File: config.mk
export PLATFORM = ihp-sg13g2
export DESIGN_NAME = uart_rx_ext_flat
export DESIGN_NICKNAME = d
export VERILOG_FILES = /design/src/rtl/uart_pkg.sv /design/src/rtl/uart_rx_ext_if.sv /design/src/rtl/uart_rx_fifo.sv /design/src/rtl/uart_rx_ext.sv /design/src/flat_wrapper.sv
export SDC_FILE = /design/constraint.sdc
export NUM_CORES = 1
export LEC_CHECK = 0
export BUFFER_PORTS_ARGS = -buffer_cell sg13g2_buf_2
export CORE_MARGIN = 20
export CORE_UTILIZATION = 60
export DETAILED_ROUTE_END_ITERATION = 8
export PLACE_DENSITY = 0.93
export SYNTH_ARGS = -nofsm -noshare
export SYNTH_HDL_FRONTEND = slang
export SYNTH_SLANG_ARGS = --single-unit
File: constraint.sdc
create_clock -name system_clock -period 1.9 [get_ports system_clock]
set_input_delay 0.38 -clock system_clock [delete_from_list [all_inputs] [get_ports system_clock]]
set_output_delay 0.38 -clock system_clock [all_outputs]
set_load 0.05 [all_outputs]
File: src/rtl/uart_pkg.sv
// Shared UART definitions: FSM state encoding, oversampling ratio and the
// baud divider calculation. Optional macro UART_RX_PARITY_EN adds the
// PARITY state.
package uart_pkg;

   localparam int OVERSAMPLE = 16;

   typedef enum logic [2:0] {
      IDLE,
      START,
      DATA,
`ifdef UART_RX_PARITY_EN
      PARITY,
`endif
      STOP,
      WAIT_IDLE
   } state_t;

   // System clocks per oversampling tick
   function automatic int baud_div(input int clock_freq, input int baud_rate);
      return clock_freq / (baud_rate * OVERSAMPLE);
   endfunction

endpackage

File: src/rtl/uart_rx_ext_if.sv
// Receive-side bus: FIFO head word with valid/ready handshake, occupancy
// and single-cycle event pulses.
interface uart_rx_ext_if #(
   parameter int DATA_BITS  = 8,
   parameter int FIFO_DEPTH = 8
);
   logic [DATA_BITS-1:0]          rx_data;
   logic                          rx_valid;
   logic                          rx_ready;
   logic [$clog2(FIFO_DEPTH):0]   fifo_level;
   logic                          frame_error;
   logic                          parity_error;
   logic                          overrun;
   logic                          break_detect;

   modport master (
      output rx_data, rx_valid, fifo_level,
      output frame_error, parity_error, overrun, break_detect,
      input  rx_ready
   );

   modport slave (
      input  rx_data, rx_valid, fifo_level,
      input  frame_error, parity_error, overrun, break_detect,
      output rx_ready
   );
endinterface

File: src/rtl/uart_rx_fifo.sv
// Synchronous FIFO shared by the UART RX and TX paths. A push into a full
// FIFO is dropped and flagged on overrun unless a pop frees the slot in the
// same cycle; a pop on an empty FIFO is ignored.
module uart_rx_fifo #(
   parameter int WIDTH = 8,
   parameter int DEPTH = 8
) (
   input  logic                     clk,
   input  logic                     rst,
   input  logic                     push,
   input  logic [WIDTH-1:0]         wr_data,
   input  logic                     pop,
   output logic [WIDTH-1:0]         rd_data,
   output logic                     valid,
   output logic [$clog2(DEPTH):0]   level,
   output logic                     overrun
);
   localparam int PTR_W = $clog2(DEPTH);

   logic [WIDTH-1:0] mem [DEPTH];
   logic [PTR_W-1:0] wr_ptr;
   logic [PTR_W-1:0] rd_ptr;
   logic             pop_ok;
   logic             push_ok;

   assign pop_ok  = pop && (level != '0);
   assign push_ok = push && ((level != (PTR_W+1)'(DEPTH)) || pop_ok);
   assign valid   = (level != '0);
   // Empty FIFO presents zero so the head word is defined after reset
   assign rd_data = valid ? mem[rd_ptr] : '0;

   // Storage array; no reset needed, reads are masked while empty
   always_ff @(posedge clk) begin
      if (push_ok) mem[wr_ptr] <= wr_data;
   end

   // Pointers, occupancy and overrun pulse
   always_ff @(posedge clk) begin
      if (rst) begin
         wr_ptr  <= '0;
         rd_ptr  <= '0;
         level   <= '0;
         overrun <= 1'b0;
      end else begin
         if (push_ok) wr_ptr <= wr_ptr + 1'b1;
         if (pop_ok)  rd_ptr <= rd_ptr + 1'b1;
         if (push_ok && !pop_ok)      level <= level + 1'b1;
         else if (pop_ok && !push_ok) level <= level - 1'b1;
         overrun <= push && !push_ok;
      end
   end
endmodule

File: src/rtl/uart_rx_ext.sv
// UART receiver with 16x oversampling, 3-sample majority vote, frame/break
// detection and a receive FIFO. Optional macro UART_RX_PARITY_EN enables
// parity checking.
module uart_rx_ext
   import uart_pkg::*;
#(
   parameter int CLOCK_FREQ = 50_000_000,
   parameter int BAUD_RATE  = 9600,
   parameter int DATA_BITS  = 8,
   parameter int STOP_BITS  = 1,
   parameter int PARITY_ODD = 0,
   parameter int FIFO_DEPTH = 8
) (
   input  logic          system_clock,
   input  logic          system_reset,
   input  logic          uart_rx,
   uart_rx_ext_if.master bus
);
   localparam int BAUD_DIV = baud_div(CLOCK_FREQ, BAUD_RATE);
   localparam int DIV_W    = $clog2(BAUD_DIV + 1);
   localparam int BIT_W    = $clog2(DATA_BITS);

   if (DATA_BITS < 5 || DATA_BITS > 9) begin : g_bad_data_bits
      $error("DATA_BITS must be 5..9");
   end
   if (STOP_BITS != 1 && STOP_BITS != 2) begin : g_bad_stop_bits
      $error("STOP_BITS must be 1 or 2");
   end
   if (PARITY_ODD != 0 && PARITY_ODD != 1) begin : g_bad_parity_odd
      $error("PARITY_ODD must be 0 or 1");
   end
   if (BAUD_DIV < 1) begin : g_bad_baud
      $error("CLOCK_FREQ too low for BAUD_RATE");
   end

   state_t               state;
   logic [1:0]           sync_q;
   logic                 rx_s, rx_d, fall;
   logic [DIV_W-1:0]     div_cnt;
   logic                 os_tick, mid, bit_end, vote;
   logic [3:0]           tick_cnt;
   logic [3:0]           hi_cnt;
   logic [BIT_W-1:0]     bit_idx;
   logic                 stop_idx;
   logic                 samp7, samp8;
   logic [DATA_BITS-1:0] shreg;
   logic                 fe_q, bd_q, push, pop;
   logic                 par_bad;
`ifdef UART_RX_PARITY_EN
   logic                 pe_q;
`endif

   // Two-flop synchronizer plus one delayed copy for edge detection
   always_ff @(posedge system_clock) begin
      if (system_reset) begin
         sync_q <= 2'b11;
         rx_d   <= 1'b1;
      end else begin
         sync_q <= {sync_q[0], uart_rx};
         rx_d   <= sync_q[1];
      end
   end

   assign rx_s = sync_q[1];
   assign fall = rx_d && !rx_s;

   // Oversampling divider, held cleared while idle
   always_ff @(posedge system_clock) begin
      if (system_reset || state == IDLE)       div_cnt <= '0;
      else if (div_cnt == DIV_W'(BAUD_DIV-1))  div_cnt <= '0;
      else                                     div_cnt <= div_cnt + 1'b1;
   end

   assign os_tick = (state != IDLE) && (div_cnt == DIV_W'(BAUD_DIV-1));
   assign mid     = os_tick && (tick_cnt == 4'd9);
   assign bit_end = os_tick && (tick_cnt == 4'd15);
   // Majority of ticks 7, 8 and the live tick-9 sample
   assign vote    = (samp7 & samp8) | (samp7 & rx_s) | (samp8 & rx_s);

   // Good word is pushed at mid-last-stop-bit
   assign push = mid && (state == STOP) && vote &&
                 (stop_idx == 1'(STOP_BITS-1)) && !par_bad;
   assign pop  = bus.rx_valid && bus.rx_ready;

   // Frame FSM with registered event pulses
   always_ff @(posedge system_clock) begin
      if (system_reset) begin
         state    <= IDLE;
         tick_cnt <= '0;
         hi_cnt   <= '0;
         bit_idx  <= '0;
         stop_idx <= 1'b0;
         samp7    <= 1'b1;
         samp8    <= 1'b1;
         shreg    <= '0;
         fe_q     <= 1'b0;
         bd_q     <= 1'b0;
`ifdef UART_RX_PARITY_EN
         par_bad  <= 1'b0;
         pe_q     <= 1'b0;
`endif
      end else begin
         fe_q <= 1'b0;
         bd_q <= 1'b0;
`ifdef UART_RX_PARITY_EN
         pe_q <= 1'b0;
`endif
         if (os_tick) begin
            tick_cnt <= tick_cnt + 4'd1;
            if (tick_cnt == 4'd7) samp7 <= rx_s;
            if (tick_cnt == 4'd8) samp8 <= rx_s;
         end
         case (state)
            IDLE: if (fall) begin
               state    <= START;
               tick_cnt <= '0;
               bit_idx  <= '0;
               stop_idx <= 1'b0;
`ifdef UART_RX_PARITY_EN
               par_bad  <= 1'b0;
`endif
            end
            START: begin
               if (mid && vote) state <= IDLE;
               else if (bit_end) state <= DATA;
            end
            DATA: begin
               if (mid) shreg <= {vote, shreg[DATA_BITS-1:1]};
               if (bit_end) begin
                  if (bit_idx == BIT_W'(DATA_BITS-1)) begin
`ifdef UART_RX_PARITY_EN
                     state <= PARITY;
`else
                     state <= STOP;
`endif
                  end else begin
                     bit_idx <= bit_idx + 1'b1;
                  end
               end
            end
`ifdef UART_RX_PARITY_EN
            PARITY: begin
               if (mid && ((^shreg ^ vote) != (PARITY_ODD != 0))) begin
                  pe_q    <= 1'b1;
                  par_bad <= 1'b1;
               end
               if (bit_end) state <= STOP;
            end
`endif
            STOP: begin
               if (mid) begin
                  if (!vote) begin
                     fe_q   <= 1'b1;
                     bd_q   <= (shreg == '0);
                     hi_cnt <= '0;
                     state  <= WAIT_IDLE;
                  end else if (stop_idx == 1'(STOP_BITS-1)) begin
                     state <= IDLE;
                  end
               end else if (bit_end) begin
                  stop_idx <= 1'b1;
               end
            end
            WAIT_IDLE: if (os_tick) begin
               if (!rx_s)                hi_cnt <= '0;
               else if (hi_cnt == 4'd15) state  <= IDLE;
               else                      hi_cnt <= hi_cnt + 4'd1;
            end
            default: state <= IDLE;
         endcase
      end
   end

`ifdef UART_RX_PARITY_EN
   assign bus.parity_error = pe_q;
`else
   assign par_bad          = 1'b0;
   assign bus.parity_error = 1'b0;
`endif
   assign bus.frame_error  = fe_q;
   assign bus.break_detect = bd_q;

   uart_rx_fifo #(
      .WIDTH (DATA_BITS),
      .DEPTH (FIFO_DEPTH)
   ) u_fifo (
      .clk     (system_clock),
      .rst     (system_reset),
      .push    (push),
      .wr_data (shreg),
      .pop     (pop),
      .rd_data (bus.rx_data),
      .valid   (bus.rx_valid),
      .level   (bus.fifo_level),
      .overrun (bus.overrun)
   );
endmodule

File: src/flat_wrapper.sv
// flat-port wrapper written by rule: the top's interface ports become plain ports
module uart_rx_ext_flat import uart_pkg::*;
#(
   parameter int CLOCK_FREQ = 50_000_000,
   parameter int BAUD_RATE  = 9600,
   parameter int DATA_BITS  = 8,
   parameter int STOP_BITS  = 1,
   parameter int PARITY_ODD = 0,
   parameter int FIFO_DEPTH = 8
)
  (system_clock, system_reset, uart_rx, bus_rx_data, bus_rx_valid, bus_fifo_level, bus_frame_error, bus_parity_error, bus_overrun, bus_break_detect, bus_rx_ready);
  uart_rx_ext_if #(.DATA_BITS(DATA_BITS), .FIFO_DEPTH(FIFO_DEPTH)) bus_i ();
  input  logic system_clock;
  input  logic system_reset;
  input  logic uart_rx;
  output wire logic [$bits(bus_i.rx_data)-1:0] bus_rx_data;
  output wire logic [$bits(bus_i.rx_valid)-1:0] bus_rx_valid;
  output wire logic [$bits(bus_i.fifo_level)-1:0] bus_fifo_level;
  output wire logic [$bits(bus_i.frame_error)-1:0] bus_frame_error;
  output wire logic [$bits(bus_i.parity_error)-1:0] bus_parity_error;
  output wire logic [$bits(bus_i.overrun)-1:0] bus_overrun;
  output wire logic [$bits(bus_i.break_detect)-1:0] bus_break_detect;
  input wire logic [$bits(bus_i.rx_ready)-1:0] bus_rx_ready;
  assign bus_rx_data = bus_i.rx_data;
  assign bus_rx_valid = bus_i.rx_valid;
  assign bus_fifo_level = bus_i.fifo_level;
  assign bus_frame_error = bus_i.frame_error;
  assign bus_parity_error = bus_i.parity_error;
  assign bus_overrun = bus_i.overrun;
  assign bus_break_detect = bus_i.break_detect;
  assign bus_i.rx_ready = bus_rx_ready;
  uart_rx_ext #(.CLOCK_FREQ(CLOCK_FREQ), .BAUD_RATE(BAUD_RATE), .DATA_BITS(DATA_BITS), .STOP_BITS(STOP_BITS), .PARITY_ODD(PARITY_ODD), .FIFO_DEPTH(FIFO_DEPTH)) u_core (.system_clock(system_clock), .system_reset(system_reset), .uart_rx(uart_rx), .bus(bus_i));
endmodule
File: ihp-sg13g2_excerpts/config.mk
# Excerpt of ihp-sg13g2/config.mk
# A value set with ?= is a default, which the design's own settings replace.
export DONT_USE_CELLS += \
sg13g2_lgcp_1 \
sg13g2_sighold \
sg13g2_slgcp_1 \
sg13g2_dfrbp_2
export CORE_MARGIN ?= 17.5
export PLACE_DENSITY ?= 0.65
export MIN_ROUTING_LAYER    ?= Metal2
export MAX_ROUTING_LAYER    ?= Metal5
File: ihp-sg13g2_excerpts/tech.lef
# Excerpt of ihp-sg13g2/lef/sg13g2_tech.lef
LAYER Metal2
  TYPE ROUTING ;
  DIRECTION VERTICAL ;
  PITCH 0.48 ;
  WIDTH 0.20 ;
END Metal2
LAYER Metal3
  TYPE ROUTING ;
  DIRECTION HORIZONTAL ;
  PITCH 0.42 ;
  WIDTH 0.20 ;
END Metal3
LAYER Metal4
  TYPE ROUTING ;
  DIRECTION VERTICAL ;
  PITCH 0.48 ;
  WIDTH 0.20 ;
END Metal4
LAYER Metal5
  TYPE ROUTING ;
  DIRECTION HORIZONTAL ;
  PITCH 0.42 ;
  WIDTH 0.20 ;
END Metal5
# Excerpt of ihp-sg13g2/lef/sg13g2_stdcell.lef
SITE CoreSite
  CLASS CORE ;
  SIZE 0.48 BY 3.78 ;
END CoreSite
File: ihp-sg13g2_excerpts/setRC.tcl
# Excerpt of ihp-sg13g2/setRC.tcl
# Resistance in kohm and capacitance in pF, per um of wire. Final timing uses extracted values instead.
set_layer_rc -layer Metal2 -resistance 2.53519E-03 -capacitance 1.69121E-04
set_layer_rc -layer Metal3 -resistance 1.54329E-03 -capacitance 1.82832E-04
set_layer_rc -layer Metal4 -resistance 6.31424E-04 -capacitance 1.66454E-04
set_layer_rc -layer Metal5 -resistance 6.84051E-04 -capacitance 8.57431E-05
set_wire_rc -signal -resistance 2.07259E-03 -capacitance 1.73072E-04
set_wire_rc -clock -resistance 2.48603E-03 -capacitance 1.44812E-04
File: ihp-sg13g2_excerpts/cells.lib
/* Excerpt of the cell library that the flow read, with its values unchanged. Cells: for some kinds
   of gate, the type with the most total area after synthesis (run 1). It also covers part of the
   worst setup path after layout (run 1). Some of that path's arcs have their delay table, in full.
   Of an arc's conditions, only those that set its delay on the path are kept. Other cells,
   attributes and tables are omitted. */
/* ihp-sg13g2/lib/sg13g2_stdcell_typ_1p20V_25C.lib */
library (sg13g2_stdcell_typ_1p20V_25C) {
  delay_model : table_lookup;
  capacitive_load_unit (1,pf);
  leakage_power_unit : "1pW";
  time_unit : "1ns";
  voltage_unit : "1V";
  nom_temperature : 25;
  nom_voltage : 1.2;
  operating_conditions (sg13g2_stdcell_typ_1p20V_25C) {
    process : 1;
    temperature : 25;
    voltage : 1.2;
  }
  lu_table_template (TIMING_DELAY_7x7ds1) {
    variable_1 : input_net_transition;
    variable_2 : total_output_net_capacitance;
  }
  cell (sg13g2_a21oi_1) {
    area : 9.072;
    cell_leakage_power : 114.477;
    pin (Y) {
      direction : "output";
      function : "!((A1*A2)+B1)";
      timing () {
        related_pin : "A2";
        timing_sense : negative_unate;
        timing_type : combinational;
        cell_rise (TIMING_DELAY_7x7ds1) {
          index_1 ("0.0186, 0.0966, 0.174, 0.3294, 0.6408, 1.263, 2.5074");
          index_2 ("0.001, 0.0234, 0.039, 0.0648, 0.108, 0.18, 0.3");
          values ( \
            "0.0549455, 0.186451, 0.276798, 0.42621, 0.675843, 1.09195, 1.7847", \
            "0.0831245, 0.219637, 0.310125, 0.459486, 0.709508, 1.12567, 1.81979", \
            "0.100136, 0.247476, 0.338835, 0.488364, 0.738427, 1.15533, 1.84734", \
            "0.12236, 0.296557, 0.393826, 0.546295, 0.796906, 1.21322, 1.90683", \
            "0.149599, 0.375366, 0.487611, 0.654506, 0.914106, 1.33362, 2.02739", \
            "0.180584, 0.486707, 0.627909, 0.826543, 1.11728, 1.56075, 2.26428", \
            "0.221985, 0.635455, 0.826465, 1.08257, 1.43728, 1.94731, 2.70578" \
          );
        }
      }
    }
    pin (A1) {
      direction : "input";
      capacitance : 0.00301392;
      rise_capacitance : 0.00298592;
      fall_capacitance : 0.00304192;
    }
    pin (A2) {
      direction : "input";
      capacitance : 0.00304949;
      rise_capacitance : 0.00309582;
      fall_capacitance : 0.00300316;
    }
    pin (B1) {
      direction : "input";
      capacitance : 0.00287829;
      rise_capacitance : 0.0029488;
      fall_capacitance : 0.00280779;
    }
  }
  cell (sg13g2_buf_1) {
    area : 7.2576;
    cell_leakage_power : 110.317;
    pin (X) {
      direction : "output";
      function : "A";
    }
    pin (A) {
      direction : "input";
      capacitance : 0.00226339;
      rise_capacitance : 0.00229273;
      fall_capacitance : 0.00223405;
    }
  }
  cell (sg13g2_dfrbpq_1) {
    area : 48.9888;
    cell_leakage_power : 510.516;
    pin (Q) {
      direction : "output";
      function : "IQ";
    }
    pin (CLK) {
      direction : "input";
      capacitance : 0.00276968;
      rise_capacitance : 0.00296935;
      fall_capacitance : 0.00253673;
    }
    pin (D) {
      direction : "input";
      capacitance : 0.00141962;
      rise_capacitance : 0.00140953;
      fall_capacitance : 0.00142972;
    }
    pin (RESET_B) {
      direction : "input";
      capacitance : 0.00508666;
      rise_capacitance : 0.00509659;
      fall_capacitance : 0.00507838;
    }
    ff (IQ,IQN) {
      clear : "RESET_B'";
      clocked_on : "CLK";
      next_state : "D";
    }
  }
  cell (sg13g2_mux2_1) {
    area : 18.144;
    cell_leakage_power : 246.339;
    pin (X) {
      direction : "output";
      function : "(!S*A0)+(S*A1)";
    }
    pin (A0) {
      direction : "input";
      capacitance : 0.00278055;
      rise_capacitance : 0.00282301;
      fall_capacitance : 0.00273808;
    }
    pin (A1) {
      direction : "input";
      capacitance : 0.00288461;
      rise_capacitance : 0.0029269;
      fall_capacitance : 0.00284232;
    }
    pin (S) {
      direction : "input";
      capacitance : 0.00505031;
      rise_capacitance : 0.00509659;
      fall_capacitance : 0.00500403;
    }
  }
  cell (sg13g2_mux4_1) {
    area : 38.1024;
    pin (X) {
      direction : "output";
      function : "(A0*(!S0*!S1))+(A1*(S0*!S1))+(A2*(!S0*S1))+(A3*(S0*S1))";
      timing () {
        related_pin : "S1";
        timing_sense : positive_unate;
        timing_type : combinational;
        when : "(!A1 * A3 * S0)";
        cell_rise (TIMING_DELAY_7x7ds1) {
          index_1 ("0.0186, 0.0966, 0.174, 0.3294, 0.6408, 1.263, 2.5074");
          index_2 ("0.001, 0.0234, 0.039, 0.0648, 0.108, 0.18, 0.3");
          values ( \
            "0.0714862, 0.151422, 0.196118, 0.268271, 0.388302, 0.58796, 0.920707", \
            "0.103251, 0.183296, 0.228265, 0.300632, 0.420646, 0.62035, 0.952918", \
            "0.123719, 0.20492, 0.25008, 0.322731, 0.442776, 0.642655, 0.975288", \
            "0.151927, 0.23645, 0.281738, 0.354364, 0.474943, 0.674875, 1.00739", \
            "0.190877, 0.283406, 0.328524, 0.401289, 0.521714, 0.72145, 1.05466", \
            "0.242441, 0.349965, 0.397112, 0.470307, 0.589741, 0.790534, 1.12287", \
            "0.310828, 0.439547, 0.492397, 0.568034, 0.689024, 0.890243, 1.22302" \
          );
        }
      }
    }
    pin (A0) {
      direction : "input";
      capacitance : 0.0027824;
      rise_capacitance : 0.00282588;
      fall_capacitance : 0.00273892;
    }
    pin (A1) {
      direction : "input";
      capacitance : 0.00275974;
      rise_capacitance : 0.00280055;
      fall_capacitance : 0.00271894;
    }
    pin (A2) {
      direction : "input";
      capacitance : 0.00278105;
      rise_capacitance : 0.0028228;
      fall_capacitance : 0.0027393;
    }
    pin (A3) {
      direction : "input";
      capacitance : 0.00284281;
      rise_capacitance : 0.00288339;
      fall_capacitance : 0.00280222;
    }
    pin (S0) {
      direction : "input";
      capacitance : 0.00824878;
      rise_capacitance : 0.00983066;
      fall_capacitance : 0.0066669;
    }
    pin (S1) {
      direction : "input";
      capacitance : 0.00501805;
      rise_capacitance : 0.0050733;
      fall_capacitance : 0.0049628;
    }
  }
  cell (sg13g2_nand2_1) {
    area : 7.2576;
    cell_leakage_power : 81.2456;
    pin (Y) {
      direction : "output";
      function : "!(A*B)";
    }
    pin (A) {
      direction : "input";
      capacitance : 0.00288593;
      rise_capacitance : 0.00292764;
      fall_capacitance : 0.00284422;
    }
    pin (B) {
      direction : "input";
      capacitance : 0.00297812;
      rise_capacitance : 0.00309603;
      fall_capacitance : 0.0028602;
    }
  }
}
Cells and area after synthesis (run 1), for the excerpt's cell types

Cells by type:

| cell type                     | number | area of all instances (um^2) |
|---|---|---|
| dfrbpq_1                      | 117    | 5731.7 |
| mux2_1                        | 68     | 1233.8 |
| mux4_1                        | 16     | 609.6 |
| a21oi_1                       | 37     | 335.7 |
| nand2_1                       | 40     | 290.3 |
| buf_1                         | 38     | 275.8 |
| types not in the excerpt (28) | 195    | 1965.0 |
| all cells                     | 511    | 10441.9 |

Worst setup path after layout (run 1), arc by arc

With extracted wires. A load is pins plus wire; the timer also models wire resistance, so a delay can differ from the table's value at that load.

Path kind: register -> output
Clock arrival at the launching flip-flop: 0.4232 ns

Arc by arc:

| cell type | pins   | transitions | wire delay to the input (ns) | input slew (ns) | output load (pF) | cell delay (ns) |
|---|---|---|---|---|---|---|
| dfrbpq_1  | CLK->Q | rise->rise  | 0.0000                       | 0.0361          | 0.0299           | 0.2478 |
| buf_2     | A->X   | rise->rise  | 0.0007                       | 0.1269          | 0.0667           | 0.2014 |
| mux4_1    | S1->X  | rise->rise  | 0.0019                       | 0.1421          | 0.0156           | 0.1677 |
| nand2b_1  | B->Y   | rise->fall  | 0.0004                       | 0.0828          | 0.0063           | 0.0818 |
| a21oi_1   | A2->Y  | fall->rise  | 0.0001                       | 0.0545          | 0.0091           | 0.1163 |
| buf_2     | A->X   | rise->rise  | 0.0002                       | 0.1046          | 0.0568           | 0.1806 |

Arrival time: 1.4234 ns
Required time: 1.5200 ns
Setup slack: 0.0966 ns

==> results of run 1 <==
## worst paths after layout
kind | start | end
min | uart_rx | u_core.sync_q[0]
max | register | bus_rx_data[5]
max reg2reg | u_core.div_cnt[0] | u_core.u_fifo.mem[6][3]
min reg2reg | u_core.sync_q[0] | u_core.sync_q[1]
## Yosys cell counts (9+ instances only)
master,number,area (um^2)
mux2_1,68,1234
nand3_1,12,108.9
mux4_1,16,609.6
buf_1,38,275.8
xnor2_1,10,145.2
a21oi_1,37,335.7
nor3_1,9,81.65
inv_1,12,65.32
nor2_1,38,275.8
nand4_1,14,152.4
nand2_1,40,290.3
dfrbpq_1,117,5732
nand2b_1,20,181.4
xor2_1,9,130.6
## per-stage QoR
step	hold slack, ns	total power, mW	instances	worst slack, ns
final	0.1263	5.599	691	0.09665
after CTS	0.1108	5.595	691	0.03184
after global placement	0.2734	3.595	631	0.1728
after detailed placement	0.2769	3.602	631	0.06772
after global routing	0.09952	5.757	691	0.006513
after floorplan	0.2665	3.559	627	0.09297
## state kept, by name (all words and copies together), names as in the netlist, 2 cells and up, named ones only
signal and count:
u_core.sync_q 2, u_core.bit_idx 3, u_core.u_fifo.level 4, u_core.hi_cnt 4, u_core.u_fifo.rd_ptr 3, u_core.div_cnt 9
u_core.u_fifo.mem 64, u_core.state 3, u_core.shreg 8, u_core.u_fifo.wr_ptr 3, u_core.tick_cnt 4
## power breakdown
| part | total, mW | internal, mW | switching [mW] |
|---|---|---|---|
| Combinational | 0.218 | 0.0813 | 0.136 |
| Sequential | 3.36 | 3.34 | 0.0188 |
| Clock | 2.02 | 1.27 | 0.753 |
## per-layer routing
layer	routed length, um	GRT usage, %	vias to the layer above	part of all wire, %
Metal3	6762	11.28	171	38
Metal1	-	-	2115	-
Metal5	0	0	-	0
Metal4	1068	0.2658	0	5.9
Metal2	10150	24.10	1951	56
## worst max-delay path: stages, from the launching register on
cell and delay (ns):
dfrbpq_1 0.25, buf_2 0.20, mux4_1 0.17, nand2b_1 0.08, a21oi_1 0.12, buf_2 0.18
## cell families after synthesis
logic type | count (synthesis)
AO/OA/AOI/OAI | 50
multiplexers | 84
flip-flops | 117
XOR/XNOR | 19
AND/OR/NAND/NOR | 179
buffers and inverters | 60
other | 2
## placed cells by master (no fill, tap or decap), drive strengths merged
| cell | synthesis | routed |
|---|---|---|
| nor2 | 38 | 38 |
| a21oi | 37 | 37 |
| or4 | 2 | 2 |
| nand3b | 5 | 5 |
| or2 | 8 | 8 |
| and3 | 4 | 4 |
| buf | 48 | 101 |
| tielo | 1 | 1 |
| a21o | 3 | 3 |
| nand2 | 41 | 41 |
| xnor2 | 10 | 10 |
| a221oi | 2 | 2 |
| or3 | 2 | 2 |
| mux4 | 16 | 16 |
| xor2 | 9 | 9 |
| and2 | 4 | 4 |
| nor4 | 10 | 10 |
| nand3 | 12 | 12 |
| tiehi | 1 | 117 |
| nor3 | 10 | 10 |
| and4 | 1 | 1 |
| nor2b | 8 | 8 |
| mux2 | 68 | 68 |
| inv | 12 | 23 |
| o21ai | 8 | 8 |
| nand2b | 20 | 20 |
| nand4 | 14 | 14 |
| dfrbpq | 117 | 117 |
## area by class of cell
type | instances | share of cell area [%]
clock buffers | 49 | 6.994
clock inverters | 11 | 0.4890
inverters | 12 | 0.5334
multi-input cells | 332 | 34.46
flip-flops and latches | 117 | 46.82
tie cells | 118 | 6.994
repair buffers | 52 | 3.704
## what timing repair did
item                                    CTS  global route
endpoints found under the hold margin     0             0
setup buffers                             0             0
resized for setup                         5             9
cloned                                    0             0
endpoints found under the setup margin    8            50
==> summary.md, run 1 <==
| Metric | Value |
|---|---|
| Initial antenna violation count | `0` |
| Cell Area, Placed | `approximately 11000 um^2` |
| TNS Setup | `0 ns` |
| FF-to-FF setup slack | `roughly 0.13 ns` |
| Skew final | `0.008299 ns` |
| Skew-Pair Late Insertion Delay | `~0.43 ns` |
| Max VDD drop | `roughly 5.3 mV` |
| Finished Cell Area | `approximately 12000 um^2` |
| Post-synthesis sequential area ratio | `54.89%` |
| Worst reg-to-reg path cell count | `7` |
| Fillers | `about 660` |
| Well tap count | `0` |
| Clock Path Buffers | `3` |
| HPWL after detailed placement | `between 10000 and 15000 um` |
| CTS sink count | `approximately 120` |
| Routed wire length | `17980 um` |
| Startpoint type of the worst setup path | `register` |
| Min-Delay Path Class | `in -> reg` |
| Achievable Freq | `0.5545 GHz` |
| Cts bufs inserted | `49` |
| Crit share post-route | `94.91%` |
| Cell area after synthesis | `10440 um^2` |
| TritonRoute pass-1 iters | `4` |
| Critical Path End Type | `output port` |
| GPL Wtd Cong | `0.4791` |
| Pin count of the biggest net entering global routing | `17` |
| Failing checks | `fanout limit` |
| DR vias/cell | `6.132` |
| Hold Path Depth | `2` |
| Initial Utilization | `slightly above 60%` |
| Antenna cell count | `0` |
| CTS tree | `done` |
| Synth unique cells | `34` |
| Post-route ant nets | `0` |
| First-pass GRT wire length | `28120 um` |
| Area of the multi-input gates | `4220 um^2` |
| Die X | `about 170 um` |
| Vias post-DR | `4237` |
| Post-Syn Instances | `511` |
| Pins Over Slew Limit | `0` |
| Worst-path clk slew | `0.04 ns` |
| Avg WL per Cell | `26.02 um` |
| Core area | `16900 um^2` |
| H-tree depth | `5` |
| CTS Root Cell | `buf_4` |
| Die Height | `approximately 170 um` |
| Main combinational cell family by area after synthesis | `multiplexers` |
| Final min period | `1.803 ns` |
| Final setup viols | `0` |
| Die ar. | `29560 um^2` |
| YS warnings | `1` |
| Total track usage | `8.513%` |
| RSZ-0062 raised after global routing | `false` |
| Max-fanout violation count | `1` |
| # DRC | `0` |
| Port buffer count | `19` |
| Vias in the first global route | `4191` |
| WP data arrival | `1.42 ns` |
| Reg area | `approximately 5700 um^2` |
| Share of layout cells above drive strength 1 | `12.16%` |
| Simple-gate area share of the yosys netlist | `15.45%` |
| Critical path class | `reg -> out` |
| Hold_buf cts | `0` |
| Drt initial violations | `271` |
| Io pins | `21` |
| Maxcap violations | `0` |
| Area Overhead vs Synth | `17.27%` |
| Leakage power | `about 370 nW` |
| Mux cell area share after synthesis | `17.65%` |
| CP required | `1.52 ns` |
| Grt total ovfl | `0` |
| Compound-gate portion of the synthesized area | `4.553%` |
| Final Net Count | `686` |
| Syn avg cell area | `20.43 um^2` |
| Primary FF master, synth | `dfrbpq_1` |
| Slew @ Worst Pin | `0.3823 ns` |
| # rows | `34` |
| Slew margin rel. | `between 80% and 90%` |
| Power Dens Cells | `457.2 nW/um^2` |
| Final Hold Viols | `0` |
| #FFs+latches synth | `117` |
| Final Util | `between 70 and 80%` |
| XOR/XNOR Fraction of Synth Area | `2.641%` |
| Status | `finished, violations left` |
| CP max FO | `8` |
Power figures use the tool's default switching activity.
==> inputs of run 2 (changes only) <==
--- a/config.mk
+++ b/config.mk
@@ -10,6 +10,7 @@
 export CORE_UTILIZATION = 60
 export DETAILED_ROUTE_END_ITERATION = 8
 export PLACE_DENSITY = 0.93
+export RECOVER_POWER = 100
 export SYNTH_ARGS = -nofsm -noshare
 export SYNTH_HDL_FRONTEND = slang
 export SYNTH_SLANG_ARGS = --single-unit
==> run 2 against run 1 <==
The run still ends with fanout limit unresolved. Critical path type unchanged. Clock-buffer cell count unchanged. Sequential cell count is the same. Clock skew is 0.00084 ns lower. Global-route usage stayed put. Wire length barely moved. Largest cell class unchanged.
==> summary.md, run 2 (same netlist as run 1, synthesis figures left out) <==
| Metric | Value |
|---|---|
| Initial Utilization | `61.78% (unchanged)` |
| Pins Over Slew Limit | `0 (unchanged)` |
| Min-Delay Path Class | `in -> reg (unchanged)` |
| Well tap count | `0 (unchanged)` |
| Drt initial violations | `293 (was 271)` |
| Vias post-DR | `4271 (was 4237)` |
| Share of layout cells above drive strength 1 | `10.85% (was 12.16%)` |
| Port buffer count | `19 (unchanged)` |
| Skew-Pair Late Insertion Delay | `0.43 ns (about the same)` |
| Initial antenna violation count | `0 (unchanged)` |
| Avg WL per Cell | `26.00 um (was 26.02 um)` |
| H-tree depth | `5 (unchanged)` |
| Die X | `171.9 um (unchanged)` |
| Hold Path Depth | `2 (unchanged)` |
| Worst r2r dst | `u_core.u_fifo.mem[6][3] (unchanged)` |
| Critical path class | `reg -> out (unchanged)` |
| Area Overhead vs Synth | `17.12% (was 17.27%)` |
| Slew margin rel. | `85.75% (was 84.75%)` |
| Metal2 wire length | `9841 um (was 10150 um)` |
| Final Net Count | `686 (unchanged)` |
| R2r startpoint | `u_core.div_cnt[0] (unchanged)` |
| DR WL Metal4 | `1350 um (was 1068 um)` |
| CTS tree | `done (unchanged)` |
| Worst-path clk slew | `0.04 ns (about the same)` |
| Power Dens Cells | `457.2 nW/um^2 (about the same)` |
| DR vias/cell | `6.181 (was 6.132)` |
| TritonRoute pass-1 iters | `4 (unchanged)` |
| Clock Path Buffers | `3 (unchanged)` |
| RSZ-0062 raised after global routing | `false (unchanged)` |
| CP required | `1.52 ns (about the same)` |
| Pin count of the biggest net entering global routing | `17 (unchanged)` |
| Wire length on Metal3 | `6768 um (was 6762 um)` |
| FF-to-FF setup slack | `0.12 ns (was 0.13 ns)` |
| CP max FO | `8 (unchanged)` |
| Antenna cell count | `0 (unchanged)` |
| Grt total ovfl | `0 (unchanged)` |
| Crit share post-route | `95.05% (was 94.91%)` |
| Leakage power | `372.1 nW (was 372.5 nW)` |
| Max-fanout violation count | `1 (unchanged)` |
| Die ar. | `29560 um^2 (unchanged)` |
| TNS Setup | `0 ns (unchanged)` |
| Max VDD drop | `5.258 mV (was 5.315 mV)` |
| Startpoint type of the worst setup path | `register (unchanged)` |
| Vias in the first global route | `4191 (unchanged)` |
| Post-layout power | `5.591 mW (was 5.599 mW)` |
| Die Height | `171.9 um (unchanged)` |
| Number of flip-flops in the largest register | `64 (unchanged)` |
| Failing checks | `fanout limit (unchanged)` |
| CTS Root Cell | `buf_4 (unchanged)` |
| Post-route ant nets | `0 (unchanged)` |
| Maxcap violations | `0 (unchanged)` |
| First-pass GRT wire length | `28120 um (unchanged)` |
| Final Hold Viols | `0 (unchanged)` |
| Status | `finished, violations left (unchanged)` |
| Hold path startpoint | `uart_rx (unchanged)` |
| Cts bufs inserted | `49 (unchanged)` |
| # rows | `34 (unchanged)` |
| Core area | `16900 um^2 (unchanged)` |
| Critical Path End Type | `output port (unchanged)` |
| Achievable Freq | `0.5537 GHz (was 0.5545 GHz)` |
| Hold_buf cts | `0 (unchanged)` |
| Total track usage | `8.513% (unchanged)` |
| Hold slack | `0.1274 ns (was 0.1263 ns)` |
| Skew final | `0.007459 ns (was 0.008299 ns)` |
| HPWL after detailed placement | `12300 um (unchanged)` |
| Largest Register | `u_core.u_fifo.mem (unchanged)` |
| CTS sink count | `117 (unchanged)` |
| Final min period | `1.806 ns (was 1.803 ns)` |
| Final setup viols | `0 (unchanged)` |
| Hold Path End | `u_core.sync_q[0] (unchanged)` |
| Io pins | `21 (unchanged)` |
| Routed wire length | `17970 um (was 17980 um)` |
| Largest regs | `u_core.u_fifo.mem x64, u_core.div_cnt x9, u_core.shreg x8 (unchanged)` |
| WP data arrival | `1.43 ns (was 1.42 ns)` |
| Worst reg-to-reg path cell count | `7 (unchanged)` |
| GPL Wtd Cong | `0.4791 (unchanged)` |
| Commonest non-fill, non-tap cell in the layout | `tiehi (unchanged)` |
| Slew @ Worst Pin | `0.3573 ns (was 0.3823 ns)` |
| Most frequent cells in the layout | `117 x tiehi, 116 x dfrbpq_1, 68 x mux2_1, 40 x nand2_1, 38 x nor2_1 (unchanged)` |
| # DRC | `0 (unchanged)` |
## run 2: cell types whose count changed in the layout (fill, tap and decap cells not counted)
cell / previous run / this run
buf_2: 25 / 16
buf_1: 24 / 33
## run 2: report_power, final
| group | internal [mW] | switching [mW] |
|---|---|---|
| sequential | 3.34 | 0.0188 |
| clock | 1.27 | 0.748 |
| combinational | 0.0781 | 0.136 |
| total | 4.69 | 0.903 |
## run 2: worst max path at each step
stage                      start                       to  cells after the start
2_1_floorplan           register           bus_rx_data[5]                      5
3_3_place_gp   u_core.div_cnt[0]  u_core.u_fifo.mem[4][7]                      7
3_5_place_dp   u_core.div_cnt[0]  u_core.u_fifo.mem[4][2]                      7
4_1_cts        u_core.div_cnt[0]  u_core.u_fifo.mem[4][4]                      7
5_1_grt                 register           bus_rx_data[3]                      5
6_report                register           bus_rx_data[5]                      5
## run 2: area by class of cell
cell class	count	area [um^2]
flip-flops and latches	117	5734
inverters	12	65.32
repair buffers	52	437.3
fillers	668	4674
multi-input cells	332	4220
clock buffers	49	856.4
tie cells	118	856.4
clock inverters	11	59.88
## run 2: timing repair
item	4_1_cts	5_1_grt
setup buffers	0	0
setup endpoints to repair	8	50
resized for setup	5	9
## run 2: critical path, stage by stage, from the launching register on
cell	delay [ns]
dfrbpq_1	0.25
buf_2	0.20
mux4_1	0.17
nand2b_1	0.08
a21oi_1	0.12
buf_2	0.18
## run 2: layer usage
| metal | GRT usage [%] | part of all wire (%) |
|---|---|---|
| Metal5 | 0 | 0.033 |
| Metal4 | 0.2658 | 7.5 |
| Metal3 | 11.28 | 38 |
| Metal2 | 24.10 | 55 |
## run 2: stage by stage
stage	worst slack, ns	instances	utilization, %	cell area [um^2]
final	0.09403	691	72.35	12230
after global routing	0.006513	691	72.35	12230
after CTS	0.03184	691	72.33	12230
after detailed placement	0.06772	631	66.71	11280
after global placement	0.1728	631	66.71	11280
after floorplan	0.09297	627	-	11280
